`src/rtl/stage_seq_pkg.sv`:
```
// Shared definitions for the multi-cycle stage sequencer: the 3-bit state
// encoding and the width of the EX latency counter.
package stage_seq_pkg;

  localparam int CNT_W = 8;

  typedef enum logic [2:0] {
    S_IDLE      = 3'd0,
    S_FETCH     = 3'd1,
    S_DECODE    = 3'd2,
    S_EXECUTE   = 3'd3,
    S_MEMORY    = 3'd4,
    S_WRITEBACK = 3'd5,
    S_HALT      = 3'd6
  } state_e;

endpackage

```
`src/rtl/ex_latency_counter.sv`:
```
// EX-stage latency counter: loaded in DECODE with the instruction's EX
// cycle count, decremented each EX cycle; last_o marks the final EX cycle.
module ex_latency_counter
  import stage_seq_pkg::*;
(
  input  logic             clk,
  input  logic             rst,
  input  logic             load_i,
  input  logic             dec_i,
  input  logic [CNT_W-1:0] load_val_i,
  output logic             last_o,
  output logic             busy_o
);

  logic [CNT_W-1:0] cnt_q, cnt_d;

  // Load takes precedence; decrement saturates at zero.
  always_comb begin
    cnt_d = cnt_q;
    if (load_i) begin
      cnt_d = load_val_i;
    end else if (dec_i && (cnt_q != '0)) begin
      cnt_d = cnt_q - 1'b1;
    end
  end

  // Counter register, cleared by reset.
  always_ff @(posedge clk or posedge rst) begin
    if (rst) begin
      cnt_q <= '0;
    end else begin
      cnt_q <= cnt_d;
    end
  end

  assign last_o = (cnt_q == CNT_W'(1));
  assign busy_o = (cnt_q > CNT_W'(1));

endmodule

```
`src/rtl/stage_sequencer.sv`:
```
// Multi-cycle control FSM stepping the datapath through fetch, decode,
// execute, memory and writeback, with imem/dmem ready handshakes and
// multi-cycle EX holds for mul/div/mod.
// Optional performance counters (retired_cnt, stall_cnt) are built when the
// macro STAGE_SEQ_PERF_EN is defined.
module stage_sequencer
  import stage_seq_pkg::*;
#(
  parameter int MUL_LAT = 3,
  parameter int DIV_LAT = 8,
  parameter int ALU_LAT = 1
) (
  input  logic        clk,
  input  logic        reset,
  input  logic        imem_ready,
  input  logic        dmem_ready,
  input  logic        isLd,
  input  logic        isSt,
  input  logic        isWb,
  input  logic        isMul,
  input  logic        isDiv,
  input  logic        isMod,
  input  logic        halt_req,
  output logic        imem_req,
  output logic        ir_en,
  output logic        of_en,
  output logic        ex_en,
  output logic        dmem_req,
  output logic        dmem_we,
  output logic        rf_we,
  output logic        pc_en,
  output logic        halted,
  output logic [2:0]  state
`ifdef STAGE_SEQ_PERF_EN
  ,
  output logic [31:0] retired_cnt,
  output logic [31:0] stall_cnt
`endif
);

  state_e           state_q, state_d;
  logic             ld_q, st_q, wb_q;
  logic             cnt_load, cnt_dec, cnt_last, cnt_busy;
  logic [CNT_W-1:0] lat_sel;
  logic             complete;

  // EX latency selection with priority mul > div/mod > everything else.
  always_comb begin
    if (isMul) begin
      lat_sel = CNT_W'(MUL_LAT);
    end else if (isDiv || isMod) begin
      lat_sel = CNT_W'(DIV_LAT);
    end else begin
      lat_sel = CNT_W'(ALU_LAT);
    end
  end

  ex_latency_counter u_cnt (
    .clk        (clk),
    .rst        (reset),
    .load_i     (cnt_load),
    .dec_i      (cnt_dec),
    .load_val_i (lat_sel),
    .last_o     (cnt_last),
    .busy_o     (cnt_busy)
  );

  // Next-state and strobe decode; completion raises pc_en in the same cycle.
  always_comb begin
    state_d  = state_q;
    imem_req = 1'b0;
    ir_en    = 1'b0;
    of_en    = 1'b0;
    ex_en    = 1'b0;
    dmem_req = 1'b0;
    dmem_we  = 1'b0;
    rf_we    = 1'b0;
    pc_en    = 1'b0;
    halted   = 1'b0;
    cnt_load = 1'b0;
    cnt_dec  = 1'b0;
    complete = 1'b0;
    case (state_q)
      S_IDLE: begin
        state_d = S_FETCH;
      end
      S_FETCH: begin
        imem_req = 1'b1;
        ir_en    = imem_ready;
        if (imem_ready) state_d = S_DECODE;
      end
      S_DECODE: begin
        of_en    = 1'b1;
        cnt_load = 1'b1;
        state_d  = S_EXECUTE;
      end
      S_EXECUTE: begin
        ex_en   = 1'b1;
        cnt_dec = 1'b1;
        if (cnt_last) begin
          if (ld_q || st_q)  state_d = S_MEMORY;
          else if (wb_q)     state_d = S_WRITEBACK;
          else               complete = 1'b1;
        end
      end
      S_MEMORY: begin
        dmem_req = 1'b1;
        dmem_we  = st_q;
        if (dmem_ready) begin
          if (ld_q) state_d = S_WRITEBACK;
          else      complete = 1'b1;
        end
      end
      S_WRITEBACK: begin
        rf_we    = 1'b1;
        complete = 1'b1;
      end
      S_HALT: begin
        halted = 1'b1;
        if (!halt_req) state_d = S_FETCH;
      end
      default: begin
        state_d = S_IDLE;
      end
    endcase
    if (complete) begin
      pc_en   = 1'b1;
      state_d = halt_req ? S_HALT : S_FETCH;
    end
  end

  // State register.
  always_ff @(posedge clk or posedge reset) begin
    if (reset) begin
      state_q <= S_IDLE;
    end else begin
      state_q <= state_d;
    end
  end

  // Instruction-class flags captured in DECODE and held for the instruction.
  always_ff @(posedge clk or posedge reset) begin
    if (reset) begin
      ld_q <= 1'b0;
      st_q <= 1'b0;
      wb_q <= 1'b0;
    end else if (state_q == S_DECODE) begin
      ld_q <= isLd;
      st_q <= isSt;
      wb_q <= isWb;
    end
  end

  assign state = state_q;

`ifdef STAGE_SEQ_PERF_EN
  logic [31:0] retired_q, stall_q;
  logic        stall_cyc;

  assign stall_cyc = ((state_q == S_FETCH)   && !imem_ready) ||
                     ((state_q == S_MEMORY)  && !dmem_ready) ||
                     ((state_q == S_EXECUTE) && cnt_busy);

  // Retired-instruction and stall-cycle counters, wrapping modulo 2^32.
  always_ff @(posedge clk or posedge reset) begin
    if (reset) begin
      retired_q <= '0;
      stall_q   <= '0;
    end else begin
      if (pc_en)     retired_q <= retired_q + 32'd1;
      if (stall_cyc) stall_q   <= stall_q + 32'd1;
    end
  end

  assign retired_cnt = retired_q;
  assign stall_cnt   = stall_q;
`endif

endmodule

```
`config.mk`:
```
export PLATFORM = asap7
export DESIGN_NAME = stage_sequencer
export DESIGN_NICKNAME = d
export VERILOG_FILES = /design/src/rtl/stage_seq_pkg.sv /design/src/rtl/ex_latency_counter.sv /design/src/rtl/stage_sequencer.sv
export SDC_FILE = /design/constraint.sdc
export NUM_CORES = 1
export LEC_CHECK = 0
export ABC_AREA = 1
export BUFFER_PORTS_ARGS = -buffer_cell BUFx3_ASAP7_75t_R
export CAP_MARGIN = 25
export CORE_ASPECT_RATIO = 1.25
export CORE_MARGIN = 1
export CORE_UTILIZATION = 55
export CORNER = TC
export CTS_CLUSTER_SIZE = 16
export DETAILED_ROUTE_END_ITERATION = 8
export MAX_ROUTING_LAYER = M5
export PLACE_DENSITY = 0.87
export SYNTH_ARGS = -nofsm -noshare
export SYNTH_HDL_FRONTEND = slang
export SYNTH_SLANG_ARGS = --single-unit
```
`constraint.sdc`:
```
# times in ps, capacitances in fF
create_clock -name clk -period 436 [get_ports clk]
set_input_delay 87.2 -clock clk [delete_from_list [all_inputs] [get_ports clk]]
set_output_delay 87.2 -clock clk [all_outputs]
set_load 2 [all_outputs]
```
`asap7_excerpts/config.mk`:
```
# Excerpt of asap7/config.mk
# The design's config.mk overrides what is set with ?=.
export DONT_USE_CELLS          = *x1p*_ASAP7* *xp*_ASAP7*
export DONT_USE_CELLS          += SDF* ICG*
export IO_PLACER_H             ?= M4
export IO_PLACER_V             ?= M5
export PLACE_DENSITY ?= 0.60
export MIN_ROUTING_LAYER       ?= M2
export MIN_CLK_ROUTING_LAYER   ?= M4
export MAX_ROUTING_LAYER       ?= M7
```
`asap7_excerpts/tech.lef`:
```
# Excerpt of asap7/lef/asap7_tech_1x_201209.lef
LAYER M1
  TYPE ROUTING ;
  DIRECTION VERTICAL ;
  PITCH 0.036 ;
  WIDTH 0.018 ;
END M1
LAYER M2
  TYPE ROUTING ;
  DIRECTION HORIZONTAL ;
  WIDTH 0.018 ;
  PITCH 0.045 0.036 ;
END M2
LAYER M3
  TYPE ROUTING ;
  DIRECTION VERTICAL ;
  PITCH 0.036 ;
  WIDTH 0.018 ;
END M3
LAYER M4
  TYPE ROUTING ;
  DIRECTION HORIZONTAL ;
  PITCH 0.048 ;
  WIDTH 0.024 ;
END M4
LAYER M5
  TYPE ROUTING ;
  DIRECTION VERTICAL ;
  PITCH 0.048 ;
  WIDTH 0.024 ;
END M5
LAYER M6
  TYPE ROUTING ;
  DIRECTION HORIZONTAL ;
  PITCH 0.064 ;
  WIDTH 0.032 ;
END M6
LAYER M7
  TYPE ROUTING ;
  DIRECTION VERTICAL ;
  PITCH 0.064 ;
  WIDTH 0.032 ;
  TYPE ROUTING ;
  DIRECTION VERTICAL ;
END M7
# Excerpt of asap7/lef/asap7sc7p5t_28_R_1x_220121a.lef
SITE asap7sc7p5t
  CLASS CORE ;
  SIZE 0.054 BY 0.270 ;
END asap7sc7p5t
```
`asap7_excerpts/setRC.tcl`:
```
# Excerpt of asap7/setRC.tcl
# kohm/um and fF/um, for estimates until the routed wires are extracted.
set_layer_rc -layer M2 -resistance 4.62311E-02 -capacitance 1.84542E-01
set_layer_rc -layer M3 -resistance 3.63251E-02 -capacitance 1.53955E-01
set_layer_rc -layer M4 -resistance 2.03083E-02 -capacitance 1.89434E-01
set_layer_rc -layer M5 -resistance 1.93005E-02 -capacitance 1.71593E-01
set_layer_rc -layer M6 -resistance 1.18619E-02 -capacitance 1.76146E-01
set_layer_rc -layer M7 -resistance 1.25311E-02 -capacitance 1.47030E-01
set_wire_rc -signal -resistance 3.23151E-02 -capacitance 1.73323E-01
set_wire_rc -clock -resistance 5.13971E-02 -capacitance 1.44549E-01
```
`asap7_excerpts/cells.lib`:
```
/* An excerpt, not the whole library; the values are those that the flow read. Cells: for some kinds
   of gate, the type with the most total area after synthesis of run 1. It also covers part of the
   worst setup path after layout of run 1. Delay tables are given for some arcs of that path. The
   other tables are samples, cut to their first index points. All files have the units and
   conditions of the first. Everything else is left out. */
/* asap7/lib/NLDM/asap7sc7p5t_INVBUF_RVT_TT_nldm_220122.lib.gz */
library (asap7sc7p5t_INVBUF_RVT_TT_nldm_211120) {
  delay_model : table_lookup;
  capacitive_load_unit (1,ff);
  leakage_power_unit : "1pW";
  time_unit : "1ps";
  voltage_unit : "1V";
  nom_temperature : 25;
  nom_voltage : 0.7;
  operating_conditions (PVT_0P7V_25C) {
    process : 1;
    temperature : 25;
    voltage : 0.7;
  }
  lu_table_template (delay_template_7x7_x1) {
    variable_1 : input_net_transition;
    variable_2 : total_output_net_capacitance;
  }
  cell (BUFx3_ASAP7_75t_R) {
    area : 0.08748;
    pin (Y) {
      direction : output;
      function : "A";
      timing () {
        related_pin : "A";
        timing_sense : positive_unate;
        timing_type : combinational;
        cell_fall (delay_template_7x7_x1) {
          index_1 ("5, 10, 20, 40, 80, 160, 320");
          index_2 ("1.44, 2.88, 5.76, 11.52, 23.04, 46.08, 92.16");
          values ( \
            "16.6395, 18.8667, 22.6254, 29.2754, 41.9648, 67.0208, 116.975", \
            "18.3329, 20.5664, 24.3236, 30.9962, 43.6936, 68.7655, 118.733", \
            "22.0225, 24.2364, 27.9728, 34.4761, 47.1618, 72.2073, 122.171", \
            "28.2286, 30.5576, 34.4179, 41.1153, 53.6814, 78.6843, 128.637", \
            "36.802, 39.3076, 43.3931, 50.3196, 63.009, 88.0221, 137.98", \
            "48.5232, 51.374, 55.7983, 62.9923, 75.8811, 100.929, 150.946", \
            "64.3952, 67.6884, 72.6856, 80.5673, 93.6845, 118.575, 168.232" \
          );
        }
      }
    }
    pin (A) {
      direction : input;
      capacitance : 0.62959;
      rise_capacitance : 0.62959;
      fall_capacitance : 0.629566;
    }
  }
}
/* asap7/lib/NLDM/asap7sc7p5t_OA_RVT_TT_nldm_211120.lib.gz */
library (asap7sc7p5t_OA_RVT_TT_nldm_211120) {
  power_lut_template (power_template_7x7_x1) {
    variable_1 : input_transition_time;
    variable_2 : total_output_net_capacitance;
  }
  cell (OAI21x1_ASAP7_75t_R) {
    area : 0.11664;
    leakage_power () {
      value : 140.085;
    }
    pin (Y) {
      direction : output;
      function : "(!A1 * !A2) + (!B)";
      internal_power () {
        related_pin : "B";
        when : "(!A1 * A2)";
        rise_power (power_template_7x7_x1) {
          index_1 ("5, 10");
          index_2 ("0.72, 1.44, 2.88");
          values ( \
            "0.340016, 0.343668, 0.349536", \
            "0.330112, 0.336726, 0.33913" \
          );
        }
      }
    }
    pin (A1) {
      direction : input;
      capacitance : 1.1124;
      rise_capacitance : 1.1124;
      fall_capacitance : 1.09705;
    }
    pin (A2) {
      direction : input;
      capacitance : 0.952497;
      rise_capacitance : 0.952497;
      fall_capacitance : 0.952422;
    }
    pin (B) {
      direction : input;
      capacitance : 1.25069;
      rise_capacitance : 1.24855;
      fall_capacitance : 1.25069;
    }
  }
}
/* asap7/lib/NLDM/asap7sc7p5t_SEQ_RVT_TT_nldm_220123.lib */
library (asap7sc7p5t_SEQ_RVT_TT_nldm_220123) {
  power_lut_template (passive_power_template_7x1) {
    variable_1 : input_transition_time;
  }
  cell (DFFASRHQNx1_ASAP7_75t_R) {
    area : 0.37908;
    leakage_power () {
      value : 288.555;
    }
    pin (QN) {
      direction : output;
      function : "IQN";
    }
    pin (CLK) {
      direction : input;
      capacitance : 0.462899;
      rise_capacitance : 0.462899;
      fall_capacitance : 0.461096;
      internal_power () {
        when : "(!D * !RESETN * !SETN * !QN)";
        rise_power (passive_power_template_7x1) {
          index_1 ("5, 10, 20");
          values ( \
            "0.267014, 0.264108, 0.259228" \
          );
        }
      }
    }
    pin (D) {
      direction : input;
      capacitance : 0.561679;
      rise_capacitance : 0.561679;
      fall_capacitance : 0.558755;
    }
    pin (RESETN) {
      direction : input;
      capacitance : 0.73979;
      rise_capacitance : 0.73979;
      fall_capacitance : 0.737324;
    }
    pin (SETN) {
      direction : input;
      capacitance : 1.07945;
      rise_capacitance : 1.07724;
      fall_capacitance : 1.07945;
    }
    ff (IQN,IQNN) {
      clear : "!SETN";
      clocked_on : "CLK";
      next_state : "!D";
      preset : "!RESETN";
    }
  }
}
/* asap7/lib/NLDM/asap7sc7p5t_SIMPLE_RVT_TT_nldm_211120.lib.gz */
library (asap7sc7p5t_SIMPLE_RVT_TT_nldm_211120) {
  lu_table_template (delay_template_7x7_x1) {
    variable_1 : input_net_transition;
    variable_2 : total_output_net_capacitance;
  }
  cell (NAND2x1_ASAP7_75t_R) {
    area : 0.08748;
    leakage_power () {
      value : 91.2355;
    }
    pin (Y) {
      direction : output;
      function : "(!A) + (!B)";
    }
    pin (A) {
      direction : input;
      capacitance : 0.990183;
      rise_capacitance : 0.990183;
      fall_capacitance : 0.953971;
    }
    pin (B) {
      direction : input;
      capacitance : 0.990331;
      rise_capacitance : 0.988843;
      fall_capacitance : 0.990331;
    }
  }
  cell (NOR2x1_ASAP7_75t_R) {
    area : 0.08748;
    leakage_power () {
      value : 82.0628;
    }
    pin (Y) {
      direction : output;
      function : "(!A * !B)";
      timing () {
        related_pin : "B";
        timing_sense : negative_unate;
        timing_type : combinational;
        cell_fall (delay_template_7x7_x1) {
          index_1 ("5, 10, 20, 40, 80, 160, 320");
          index_2 ("0.72, 1.44, 2.88, 5.76, 11.52, 23.04, 46.08");
          values ( \
            "7.43746, 9.9339, 14.7059, 24.0768, 42.7838, 80.1094, 154.764", \
            "9.06089, 11.5417, 16.4448, 25.7787, 44.5342, 81.8424, 156.466", \
            "11.6821, 14.8341, 19.867, 29.299, 48.0189, 85.2409, 159.968", \
            "15.2783, 19.5744, 26.2043, 36.3938, 55.0684, 92.5107, 166.811", \
            "20.1884, 25.9605, 35.1044, 48.7026, 69.7167, 107.044, 181.205", \
            "26.9752, 34.8514, 47.2917, 66.0905, 94.0984, 135.964, 210.14", \
            "36.3657, 47.0843, 63.6853, 89.4632, 127.108, 184.665, 268.804" \
          );
        }
      }
    }
    pin (A) {
      direction : input;
      capacitance : 1.00136;
      rise_capacitance : 0.963743;
      fall_capacitance : 1.00136;
    }
    pin (B) {
      direction : input;
      capacitance : 1.01718;
      rise_capacitance : 1.01718;
      fall_capacitance : 1.01471;
    }
  }
}
```
After elaboration in Yosys (flattened, before gate mapping)
Cells that the tools add are included.

cells by class
  add/sub/neg operators = 1
  $mul = 0
  div/mod/pow operators = 0
  order comparisons = 0
  eq/ne operators = 14
  shifts and indexed selects = 0
  muxes and demuxes = 29
  bitwise gates (word level) = 0
  reductions and logical operators = 7

operators with widths
  cell                                                                 count
  3-bit two-way mux                                                    9
  3-bit one-hot mux with 7 select lines                                1
  8-bit two-way mux                                                    2
  3-bit != test (second input constant)                                5
  1-bit two-way mux                                                    14
  3-bit == test (second input constant)                                3
  8-bit by 1-bit == test with 1-bit output (second input constant)     1
  4-bit two-way mux                                                    2
  8-bit nonzero test                                                   1
  8-bit by 1-bit subtractor with 8-bit output (second input constant)  1
  7-bit AND reduction                                                  1
  3-bit by 2-bit == test with 1-bit output (second input constant)     2
  4-bit != test (second input constant)                                1
  3-bit by 1-bit == test with 1-bit output (second input constant)     1
  3-bit logical NOT                                                    1
  1-bit one-hot mux with 3 select lines                                1
  1-bit logical OR                                                     2
  2-bit != test (second input constant)                                1
  2-bit nonzero test                                                   1
  1-bit logical AND                                                    1

word-level totals
  bits in registers = 14
  bits in latches = 0
  RAM bits = 0
  bits in read-only memories = 0
  word-level logic and storage cells = 56
  memories = 0

Longest topological paths before layout
Gate-level depths: netlist of run 1.

  depth after elaboration = 6
  gate-level depth with buffers = 10

Cells and area by module
From an unflattened synthesis of run 1, not the netlist that was laid out.

second synthesis, totals
  cell total of the unflattened synthesis = 165
  area, all modules = 19.814 sq um

modules (own cells, without submodules)
  module              times used  cells each  area each (sq um)
  ex_latency_counter  1           83          10.162
  stage_sequencer     1           82          9.652

Worst setup path before layout of run 1
Ideal clock, no wire load.

  kind = register to output
  start point = reg state_q[0], in the netlist state[0]
  end point = out of_en
  data arrival time = 194.8 ps
  data required time = 348.8 ps
  path slack = 154.0 ps
  stages on the path, launching flop included = 5
  buffers on the path = 0
  cells stage by stage = DFFASRHQNx1 INVx3 NOR2x1 NAND2x2 INVx3

between the ends
  word-level cells in the longest chain between the ends = 2

ends and longest elaborated chain
  what                                      line                    source
  start: declaration                        stage_sequencer.sv:41   state_e state_q, state_d;
  start signal: assignment                  stage_sequencer.sv:137  state_q <= state_d;
  3-bit by 2-bit == test with 1-bit output  stage_sequencer.sv:83   case (state_q)
  1-bit two-way mux                         stage_sequencer.sv:83
  end: declaration                          stage_sequencer.sv:26   output logic of_en,

Every way passes these cells.

Worst setup path in the final report of run 1
Same ends and word-level chain as after synthesis.

Cells and area after synthesis of run 1, for the excerpt's cell types
cells by type
  cell type                      count  total area (sq um)
  DFFASRHQNx1                    14     5.307
  OAI21x1                        17     1.983
  NAND2x1                        15     1.312
  NOR2x1                         15     1.312
  types not in the excerpt (22)  78     7.961
  total                          139    17.875

Slew, load and delay along the final worst setup path of run 1
Loads are pin plus wire capacitance. Wire resistance can move a delay away from a plain table lookup.

launch
  kind = register to output
  clock arrival at the launching flip-flop = 42.6 ps

arcs
  cell type    pins       transitions   wire delay to the input (ps)  input transition (ps)  load (fF)  arc delay (ps)  output arrival (ps)
  DFFASRHQNx1  CLK to QN  rise to fall  0.0                           26.6                   7.19       92.5            135.1
  INVx3        A to Y     fall to rise  0.7                           68.2                   7.41       32.1            167.8
  NOR2x1       B to Y     rise to fall  0.5                           39.6                   5.08       33.3            201.7
  NAND2x2      B to Y     fall to rise  0.9                           60.9                   10.32      46.0            248.7
  INVx3        A to Y     rise to fall  0.8                           73.4                   11.61      35.3            284.8
  BUFx3        A to Y     fall to fall  2.2                           44.8                   2.13       30.3            317.3

end of the path
  data arrival time = 317.5 ps
  data required time = 348.8 ps
  path slack = 31.3 ps

==> results of run 1 <==
-- logic make-up (layout without fill, tap and decap cells) --
logic type | Yosys count | in the layout
compound gates | 42 | 42
xor+xnor | 1 | 1
buf+inv | 26 | 48
flops | 14 | 14
other cells | 1 | 14
simple gates | 55 | 55
-- critical path, cell delays in order, from the launching register on --
cell	delay [ps]
DFFASRHQNx1	93
INVx3	32
NOR2x1	33
NAND2x2	46
INVx3	35
BUFx3	30
-- layout make-up --
cell class,count,area (um2)
Inverter,22,1.18
Timing Repair Buffer,22,1.92
Tie cell,14,0.612
Multi-Input combinational cell,98,10.7
Clock buffer,4,0.394
Tap cell,46,1.34
Fill cell,180,9.75
Sequential cell,14,5.31
-- cells in the final DEF, fill, tap and decap left out, types with 4 or more instances in the layout --
cell and n:
AOI21x1 9, BUFx3 22, NAND2x2 4, NOR2x1 15, INVx3 4, AO21x1 10
DFFASRHQNx1 14, OA21x2 4, AND3x1 6, OAI21x1 17, AND2x2 6, TIEHIx1 14
INVx1 16, NAND2x1 15
-- power by group --
part,total [mW],switching [mW],leakage (nW),internal [mW]
clock,0.0270,0.0123,0.443,0.0147
sequential,0.0912,0.0327,2.32,0.0584
combinational,0.226,0.134,12.6,0.0916
-- sequential cells by signal (all words and copies together) (netlist names) --
name / count
u_cnt.cnt_q: 8
wb_q: 1
ld_q: 1
state: 3
st_q: 1
-- metrics by stage --
stage | instances | power (mW)
2_1_floorplan | 152 | 0.291
3_5_place_dp | 216 | 0.318
6_report | 220 | 0.344
4_1_cts | 220 | 0.345
3_3_place_gp | 216 | 0.314
5_1_grt | 220 | 0.357
-- metal layers --
| metal | wire (um) | vias to the layer above | global-route usage |
|---|---|---|---|
| M2 | 106 | 705 | 0.136 |
| M3 | 173 | 74 | 0.158 |
| M7 | 0 | - | - |
| M5 | 18 | 0 | 0.0354 |
| M4 | 25 | 21 | 0.0177 |
| M1 | - | 500 | - |
| M6 | 0 | 0 | - |
-- final timing paths --
path / from / endpoint / slack (ps) / depth (start not counted)
min: isMul / u_cnt.cnt_q[1] / 60 / 3
min in group asynchronous: reset / u_cnt.cnt_q[1] / 65 / 2
max reg2reg: state[0] / u_cnt.cnt_q[6] / 122 / 7
min reg2reg: u_cnt.cnt_q[6] / u_cnt.cnt_q[6] / 63 / 1
max: state[0] / of_en / 31 / 5
max in group asynchronous: reset / u_cnt.cnt_q[6] / 343 / 2
==> out/metrics.csv, run 1 <==
stage,metric,value,unit
outcome,status,finished clean,
clocking,post_cts resized,0,
timing,Least-Margin Pin Slew,121,ps
final_layout,Inserted Diodes,0,
placed_design,Port Buf Inserts,22,
setup_path,maximum fanout along the worst path,11,
timing,max-slew violations,0,
yosys,post-synthesis xor/xnor area fraction,0.00897,
clocking,postcts setup bufs,0,
die,Core Area,31.2,um2
pwr,Max VDD drop,6.73,mV
timing,period utilisation layout,0.928,
timing,"Hold Violations, Final",0,
yosys,sequential fraction of the synthesis area,0.297,
timing,fmax,2470,MHz
final_layout,final non-filler cell area,21.4,um2
grt,GRT Residual Overflow,0,
timing,Max Clock Skew,3.68,ps
yosys,share of flip-flops with an asynchronous set or reset,1.00,
detailed_routing,DR vias/cell,5.91,
grt,GRT Total Usage,0.0933,
placed_design,cell area after placement,21.0,um2
yosys,"Top FF cell, synth",DFFASRHQNx1,
placed_design,DP Worst Slack,85.5,ps
placed_design,detailed placer's ending HPWL,273,um
pwr,PwrDens,16000,mW/mm2
yosys,largest family of logic cells by synthesized area,simple AND/OR/NAND/NOR gates,
final_layout,# nets final,186,
yosys,mapped cell area,17.9,um2
clocking,cts hold-fix bufs,0,
yosys,Compound-Gate Fraction of Synth Area,0.256,
die,initial core utilization,0.573,
timing,Fin Setup TNS,0,ps
setup_path,crit path DAT,318,ps
final_layout,share of layout cells above drive strength 1,0.299,
clocking,CTS tree,done,
die,die width,7.10,um
yosys,number of synthesized register bits,14,
detailed_routing,Iteration-0 DRC Markers,0,
die,# IOs,23,
timing,setup violators final,0,
clocking,clk root buf,BUFx2,
detailed_routing,via count,1300,
setup_path,Setup crit end kind,output port,
clocking,Worst-path clk slew,27,ps
yosys,post-synthesis adder-cell area fraction,0,
clocking,CTS max path bufs,2,
grt,first-pass GRT wire length,547,um
setup_path,CP startpoint kind,flop,
detailed_routing,first-pass iteration count of the detailed router,1,
yosys,warnings from Yosys,1,
clocking,CTS H-tree depth,1,
die,Chip Height,8.37,um
detailed_routing,Post-Route WL,324,um
detailed_routing,Antenna Nets Post-Route,0,
yosys,post-synthesis instance total,139,
yosys,most frequent cell after synthesis,OAI21x1,
timing,final worst slack,31.3,ps
die,die area,59.4,um2
final_layout,Syn-to-layout area delta,19.9,%
grt,vias in the first global route,1295,
yosys,commonest cells in the netlist,"OAI21x1, INVx1, NAND2x1, NOR2x1, DFFASRHQNx1",
die,row cnt,23,
detailed_routing,WL/cell,1.47,um
timing,worst rel slew slack,0.621,
pwr,static leakage,15.4,nW
timing,Tmin final,405,ps
grt,largest net degree at the start of global routing,15,
clocking,Num CTS Buffers,3,
yosys,Synth Area per Inst,0.129,um2
detailed_routing,DRC Markers,0,
yosys,top post-synthesis cells by area,"DFFASRHQNx1, OAI21x1, NAND2x1",
yosys,leading area contributor after synthesis,DFFASRHQNx1,
yosys,Unique masters post-synth,26,
setup_path,critical path class,flop to output port,
final_layout,fin util,0.687,
placed_design,GP Congestion,0.528,
setup_path,Worst Path Required,349,ps
yosys,share of the synthesized area in the top cell type,0.297,
min_path,worst min-delay path category,input pin to flop,
timing,RSZ-0062 raised after global routing,no,
timing,Hold WS,59.6,ps
yosys,simple-gate area share of the yosys netlist,0.332,
clocking,later-pin clock latency in the skew report,43,ps
clocking,CTS sink cnt,14,
flow_run,Max Cap Viol,0,
Power figures use the tool's default switching activity.
==> inputs of run 2 (changes only) <==
--- a/config.mk
+++ b/config.mk
@@ -10,12 +10,14 @@
 export CAP_MARGIN = 25
 export CORE_ASPECT_RATIO = 1.25
 export CORE_MARGIN = 1
-export CORE_UTILIZATION = 55
+export CORE_UTILIZATION = 51
 export CORNER = TC
+export CTS_CLUSTER_DIAMETER = 5
 export CTS_CLUSTER_SIZE = 16
 export DETAILED_ROUTE_END_ITERATION = 8
 export MAX_ROUTING_LAYER = M5
-export PLACE_DENSITY = 0.87
+export PLACE_DENSITY = 0.85
+export REMOVE_ABC_BUFFERS = 1
 export SYNTH_ARGS = -nofsm -noshare
 export SYNTH_HDL_FRONTEND = slang
 export SYNTH_SLANG_ARGS = --single-unit
==> constraint.sdc (replaced) <==
# times in ps, capacitances in fF
create_clock -name clk -period 330 [get_ports clk]
set_input_delay 66 -clock clk [delete_from_list [all_inputs] [get_ports clk]]
set_output_delay 66 -clock clk [all_outputs]
set_load 2 [all_outputs]
==> out/metrics.csv, run 2 (synthesized netlist as in run 1, its figures left out) <==
stage,metric,value,unit
outcome,status,finished clean,
final_layout,final non-filler cell area,22.6,um2
setup_path,CP startpoint kind,flop,
placed_design,Cells after DPL,222,
detailed_routing,WL/cell,1.40,um
clocking,Num CTS Buffers,3,
die,initial core utilization,0.527,
flow_run,Max Cap Viol,0,
pwr,PwrDens,21200,mW/mm2
timing,max-slew violations,0,
detailed_routing,DR vias/cell,5.54,
final_layout,Reg area,5.31,um2
timing,period utilisation layout,0.969,
setup_path,cell mode on critical path,NAND2x1,
timing,fmax,3130,MHz
timing,setup violators final,0,
die,die width,7.30,um
grt,vias in the first global route,1232,
clocking,CTS H-tree depth,1,
detailed_routing,Iteration-0 DRC Markers,20,
detailed_routing,Antenna Nets Post-Route,0,
detailed_routing,first-pass iteration count of the detailed router,3,
detailed_routing,Post-Route WL,330,um
setup_path,critical path class,flop to output port,
placed_design,detailed placer's ending HPWL,265,um
final_layout,Largest Register,u_cnt.cnt_q,
placed_design,GP Congestion,0.519,
grt,GRT Residual Overflow,0,
timing,Least-Margin Pin Slew,121,ps
final_layout,Multi-input gate area,10.7,um2
placed_design,Port Buf Inserts,22,
setup_path,critical path's slowest cell,DFFASRHQNx1,
clocking,clk root buf,BUFx2,
clocking,cts hold-fix bufs,0,
final_layout,share of layout cells above drive strength 1,0.348,
final_layout,"commonest non-fill, non-tap cells in the layout","BUFx3, OAI21x1, INVx1",
die,Core Area,33.9,um2
timing,Max Clock Skew,3.28,ps
setup_path,Setup crit end kind,output port,
setup_path,crit path DAT,254,ps
die,die area,62.9,um2
die,Chip Height,8.62,um
timing,worst rel slew slack,0.623,
clocking,CTS sink cnt,14,
clocking,Worst-path clk slew,24,ps
setup_path,"Largest stage delay, worst path",79,ps
clocking,CTS max path bufs,2,
final_layout,post-route insts no fill,235,
die,# IOs,23,
placed_design,cell area after placement,21.4,um2
timing,RSZ-0062 raised after global routing,no,
setup_path,maximum fanout along the worst path,4,
final_layout,Fill cells,170,
timing,Fin Setup TNS,0,ps
timing,Hold WS,41.4,ps
final_layout,"most common cell after layout, fill and taps aside",BUFx3,
clocking,later-pin clock latency in the skew report,42,ps
setup_path,crit-path cells,NAND2x1 > NOR2x1 > NAND2x1 > OAI21x1 > BUFx3,
detailed_routing,DRC Markers,0,
clocking,post_cts resized,0,
final_layout,# nets final,200,
die,row cnt,24,
final_layout,max reg flops,8,
setup_path,Worst Path Required,264,ps
pwr,Max VDD drop,7.38,mV
grt,GRT Total Usage,0.0841,
grt,largest net degree at the start of global routing,15,
final_layout,Syn-to-layout area delta,26.4,%
min_path,worst min-delay path category,input pin to flop,
timing,"Hold Violations, Final",0,
timing,Tmin final,320,ps
clocking,CTS tree,done,
pwr,static leakage,16.9,nW
grt,first-pass GRT wire length,523,um
final_layout,Inserted Diodes,0,
detailed_routing,via count,1302,
-- run 2: cell count changes in the layout (fill, tap and decap cells not counted), sizes merged --
cell	before	now
BUF	26	39
-- run 2: layout make-up --
cell class | instances | share of cell area
Clock buffer | 3 | 0.00968
Tie cell | 14 | 0.0271
Tap cell | 48 | 0.0619
Timing Repair Buffer | 36 | 0.142
Sequential cell | 14 | 0.235
Inverter | 22 | 0.0523
Multi-Input combinational cell | 98 | 0.472
-- run 2: layer usage --
layer | wire length, um | vias to the layer above | track usage
M1 | - | 527 | -
M6 | 0 | 0 | -
M7 | 0 | - | -
M4 | 17 | 19 | 0.00960
M2 | 119 | 702 | 0.139
M5 | 17 | 0 | 0.0339
M3 | 176 | 54 | 0.131
-- run 2: worst paths after layout --
path,start,endpoint,slack (ps),cells after the start
worst min-delay path,isMul,u_cnt.cnt_q[1],41,3
min in group asynchronous,reset,state[1],46,2
worst min register to register,u_cnt.cnt_q[6],u_cnt.cnt_q[6],64,1
worst max-delay path,u_cnt.cnt_q[3],pc_en,10,5
worst max register to register,u_cnt.cnt_q[0],u_cnt.cnt_q[6],36,9
max in group asynchronous,reset,u_cnt.cnt_q[5],258,2
-- run 2: metrics by stage --
step | worst slack, ps | total power [mW] | utilization
global route | 2.18 | 0.497 | 0.666
floorplan | 32.1 | 0.365 | -
CTS | 2.21 | 0.460 | 0.645
detailed placement | 42.2 | 0.429 | 0.632
global placement | 44.5 | 0.424 | 0.632
finish | 10.2 | 0.480 | 0.666
-- run 2: worst max-delay path, delay by kind of cell, from the launching register on --
kind | cells | cell delay [ps]
compound gates | 1 | 20
buf+inv | 1 | 25
flops | 1 | 79
simple gates | 3 | 86
-- run 2: power by group --
group          internal, mW  leakage, nW  switching, mW
Combinational         0.149         14.4          0.200
Clock               0.00943        0.205         0.0150
Sequential           0.0772         2.32         0.0289
-- run 2: timing repair --
| action | in CTS | in global routing |
|---|---|---|
| setup endpoints to repair | 1 | 1 |
| cloned | 0 | 0 |
| setup buffers | 2 | 8 |
==> inputs of run 3 (changes only) <==
--- a/config.mk
+++ b/config.mk
@@ -15,9 +15,11 @@
 export CTS_CLUSTER_DIAMETER = 5
 export CTS_CLUSTER_SIZE = 16
 export DETAILED_ROUTE_END_ITERATION = 8
+export GPL_TIMING_DRIVEN = 0
 export MAX_ROUTING_LAYER = M5
 export PLACE_DENSITY = 0.85
 export REMOVE_ABC_BUFFERS = 1
 export SYNTH_ARGS = -nofsm -noshare
 export SYNTH_HDL_FRONTEND = slang
 export SYNTH_SLANG_ARGS = --single-unit
+export TNS_END_PERCENT = 50
==> out/metrics.csv, run 3 (synthesized netlist as in run 1, its figures left out) <==
stage,metric,value,unit
outcome,status,finished clean,
timing,Max Clock Skew,4.40,ps
timing,"Hold Violations, Final",0,
timing,period utilisation layout,0.967,
timing,Fin Setup TNS,0,ps
setup_path,CP startpoint kind,flop,
clocking,CTS tree,done,
final_layout,Largest Register,u_cnt.cnt_q,
min_path,worst min-delay path category,input pin to flop,
die,# IOs,23,
final_layout,share of layout cells above drive strength 1,0.337,
setup_path,crit path DAT,253,ps
flow_run,Max Cap Viol,0,
detailed_routing,DR vias/cell,5.58,
pwr,Max VDD drop,6.15,mV
die,Core Area,33.9,um2
clocking,later-pin clock latency in the skew report,43,ps
die,row cnt,24,
grt,GRT Residual Overflow,0,
die,initial core utilization,0.527,
die,die area,62.9,um2
grt,first-pass GRT wire length,520,um
detailed_routing,Iteration-0 DRC Markers,9,
setup_path,maximum fanout along the worst path,4,
detailed_routing,WL/cell,1.32,um
final_layout,"most common cell after layout, fill and taps aside",BUFx3,
final_layout,# nets final,197,
die,Chip Height,8.62,um
detailed_routing,DRC Markers,0,
timing,final worst slack,10.7,ps
timing,RSZ-0062 raised after global routing,no,
detailed_routing,Antenna Nets Post-Route,0,
grt,vias in the first global route,1225,
timing,worst rel slew slack,0.626,
grt,GRT Total Usage,0.0830,
clocking,Num CTS Buffers,3,
placed_design,Port Buf Inserts,22,
die,die width,7.30,um
detailed_routing,via count,1295,
final_layout,"commonest non-fill, non-tap cells in the layout","BUFx3, OAI21x1, INVx1",
placed_design,GP Congestion,0.518,
final_layout,max reg flops,8,
timing,setup violators final,0,
timing,fmax,3130,MHz
setup_path,critical path class,flop to output port,
timing,Tmin final,319,ps
placed_design,detailed placer's ending HPWL,250,um
final_layout,Inserted Diodes,0,
setup_path,Setup crit end kind,output port,
timing,Least-Margin Pin Slew,120,ps
placed_design,DP Worst Slack,-4.14,ps
detailed_routing,first-pass iteration count of the detailed router,3,
detailed_routing,Post-Route WL,306,um
pwr,static leakage,16.6,nW
clocking,CTS max path bufs,2,
timing,max-slew violations,0,
final_layout,Syn-to-layout area delta,25.0,%
grt,largest net degree at the start of global routing,15,
clocking,clk root buf,BUFx2,
pwr,PwrDens,21000,mW/mm2
clocking,Worst-path clk slew,26,ps
clocking,CTS H-tree depth,1,
clocking,CTS sink cnt,14,
setup_path,Worst Path Required,264,ps
==> run 3: layout make-up <==
class	instances	area (um2)
Fill cell	179	11.6
Multi-Input combinational cell	98	10.7
Sequential cell	14	5.31
Timing Repair Buffer	33	2.95
Tap cell	48	1.40
Inverter	22	1.18
Tie cell	14	0.612
Clock buffer	3	0.219
==> run 3: power by group <==
part           switching (mW)  leakage (nW)  internal [mW]
Clock                  0.0153         0.205        0.00944
Sequential             0.0215          2.32         0.0771
Combinational           0.203          14.1          0.143
Total                   0.239          16.6          0.229
==> run 3: path summary, 6_finish.rpt <==
check                          startpoint        endpoint  slack (ps)  depth (start not counted)
min in group asynchronous           reset  u_cnt.cnt_q[0]          46                          2
min reg2reg                u_cnt.cnt_q[6]  u_cnt.cnt_q[6]          63                          1
min                                 isMul  u_cnt.cnt_q[1]          42                          3
max in group asynchronous           reset  u_cnt.cnt_q[1]         258                          2
max                        u_cnt.cnt_q[3]           pc_en          11                          5
max reg2reg                u_cnt.cnt_q[3]  u_cnt.cnt_q[6]          47                          8
==> run 3: critical path, cell delays in order (launching register included) <==
cell,delay (ps)
DFFASRHQNx1,78
NAND2x1,33
NOR2x1,25
NAND2x1,27
OAI21x1,21
BUFx3,25
==> run 3: layer usage <==
layer	wire length, um	global-route usage	vias up
M2	117	0.140	701
M6	0	-	0
M1	-	-	521
M4	12	0.00960	20
M3	158	0.126	53
M7	0	-	-
M5	18	0.0352	0
==> run 3: per-stage QoR <==
| step | hold slack (ps) | power, mW | instances | util | area, um2 |
|---|---|---|---|---|---|
| after floorplan | 59.9 | 0.365 | 148 | - | 17.8 |
| after global placement | 61.9 | 0.413 | 218 | 0.622 | 21.1 |
| after detailed placement | 64.2 | 0.418 | 218 | 0.622 | 21.1 |
| after CTS | 40.7 | 0.457 | 227 | 0.643 | 21.8 |
| after global routing | 40.6 | 0.487 | 232 | 0.658 | 22.3 |
| final | 41.6 | 0.469 | 232 | 0.658 | 22.3 |
==> run 3: what timing repair did <==
action / CTS / global route
endpoints found under the setup margin: 2 / 1
pin swaps: 1 / 0
hold buffers: 0 / 0
gates resized for setup: 0 / 1
setup buffers: 6 / 5
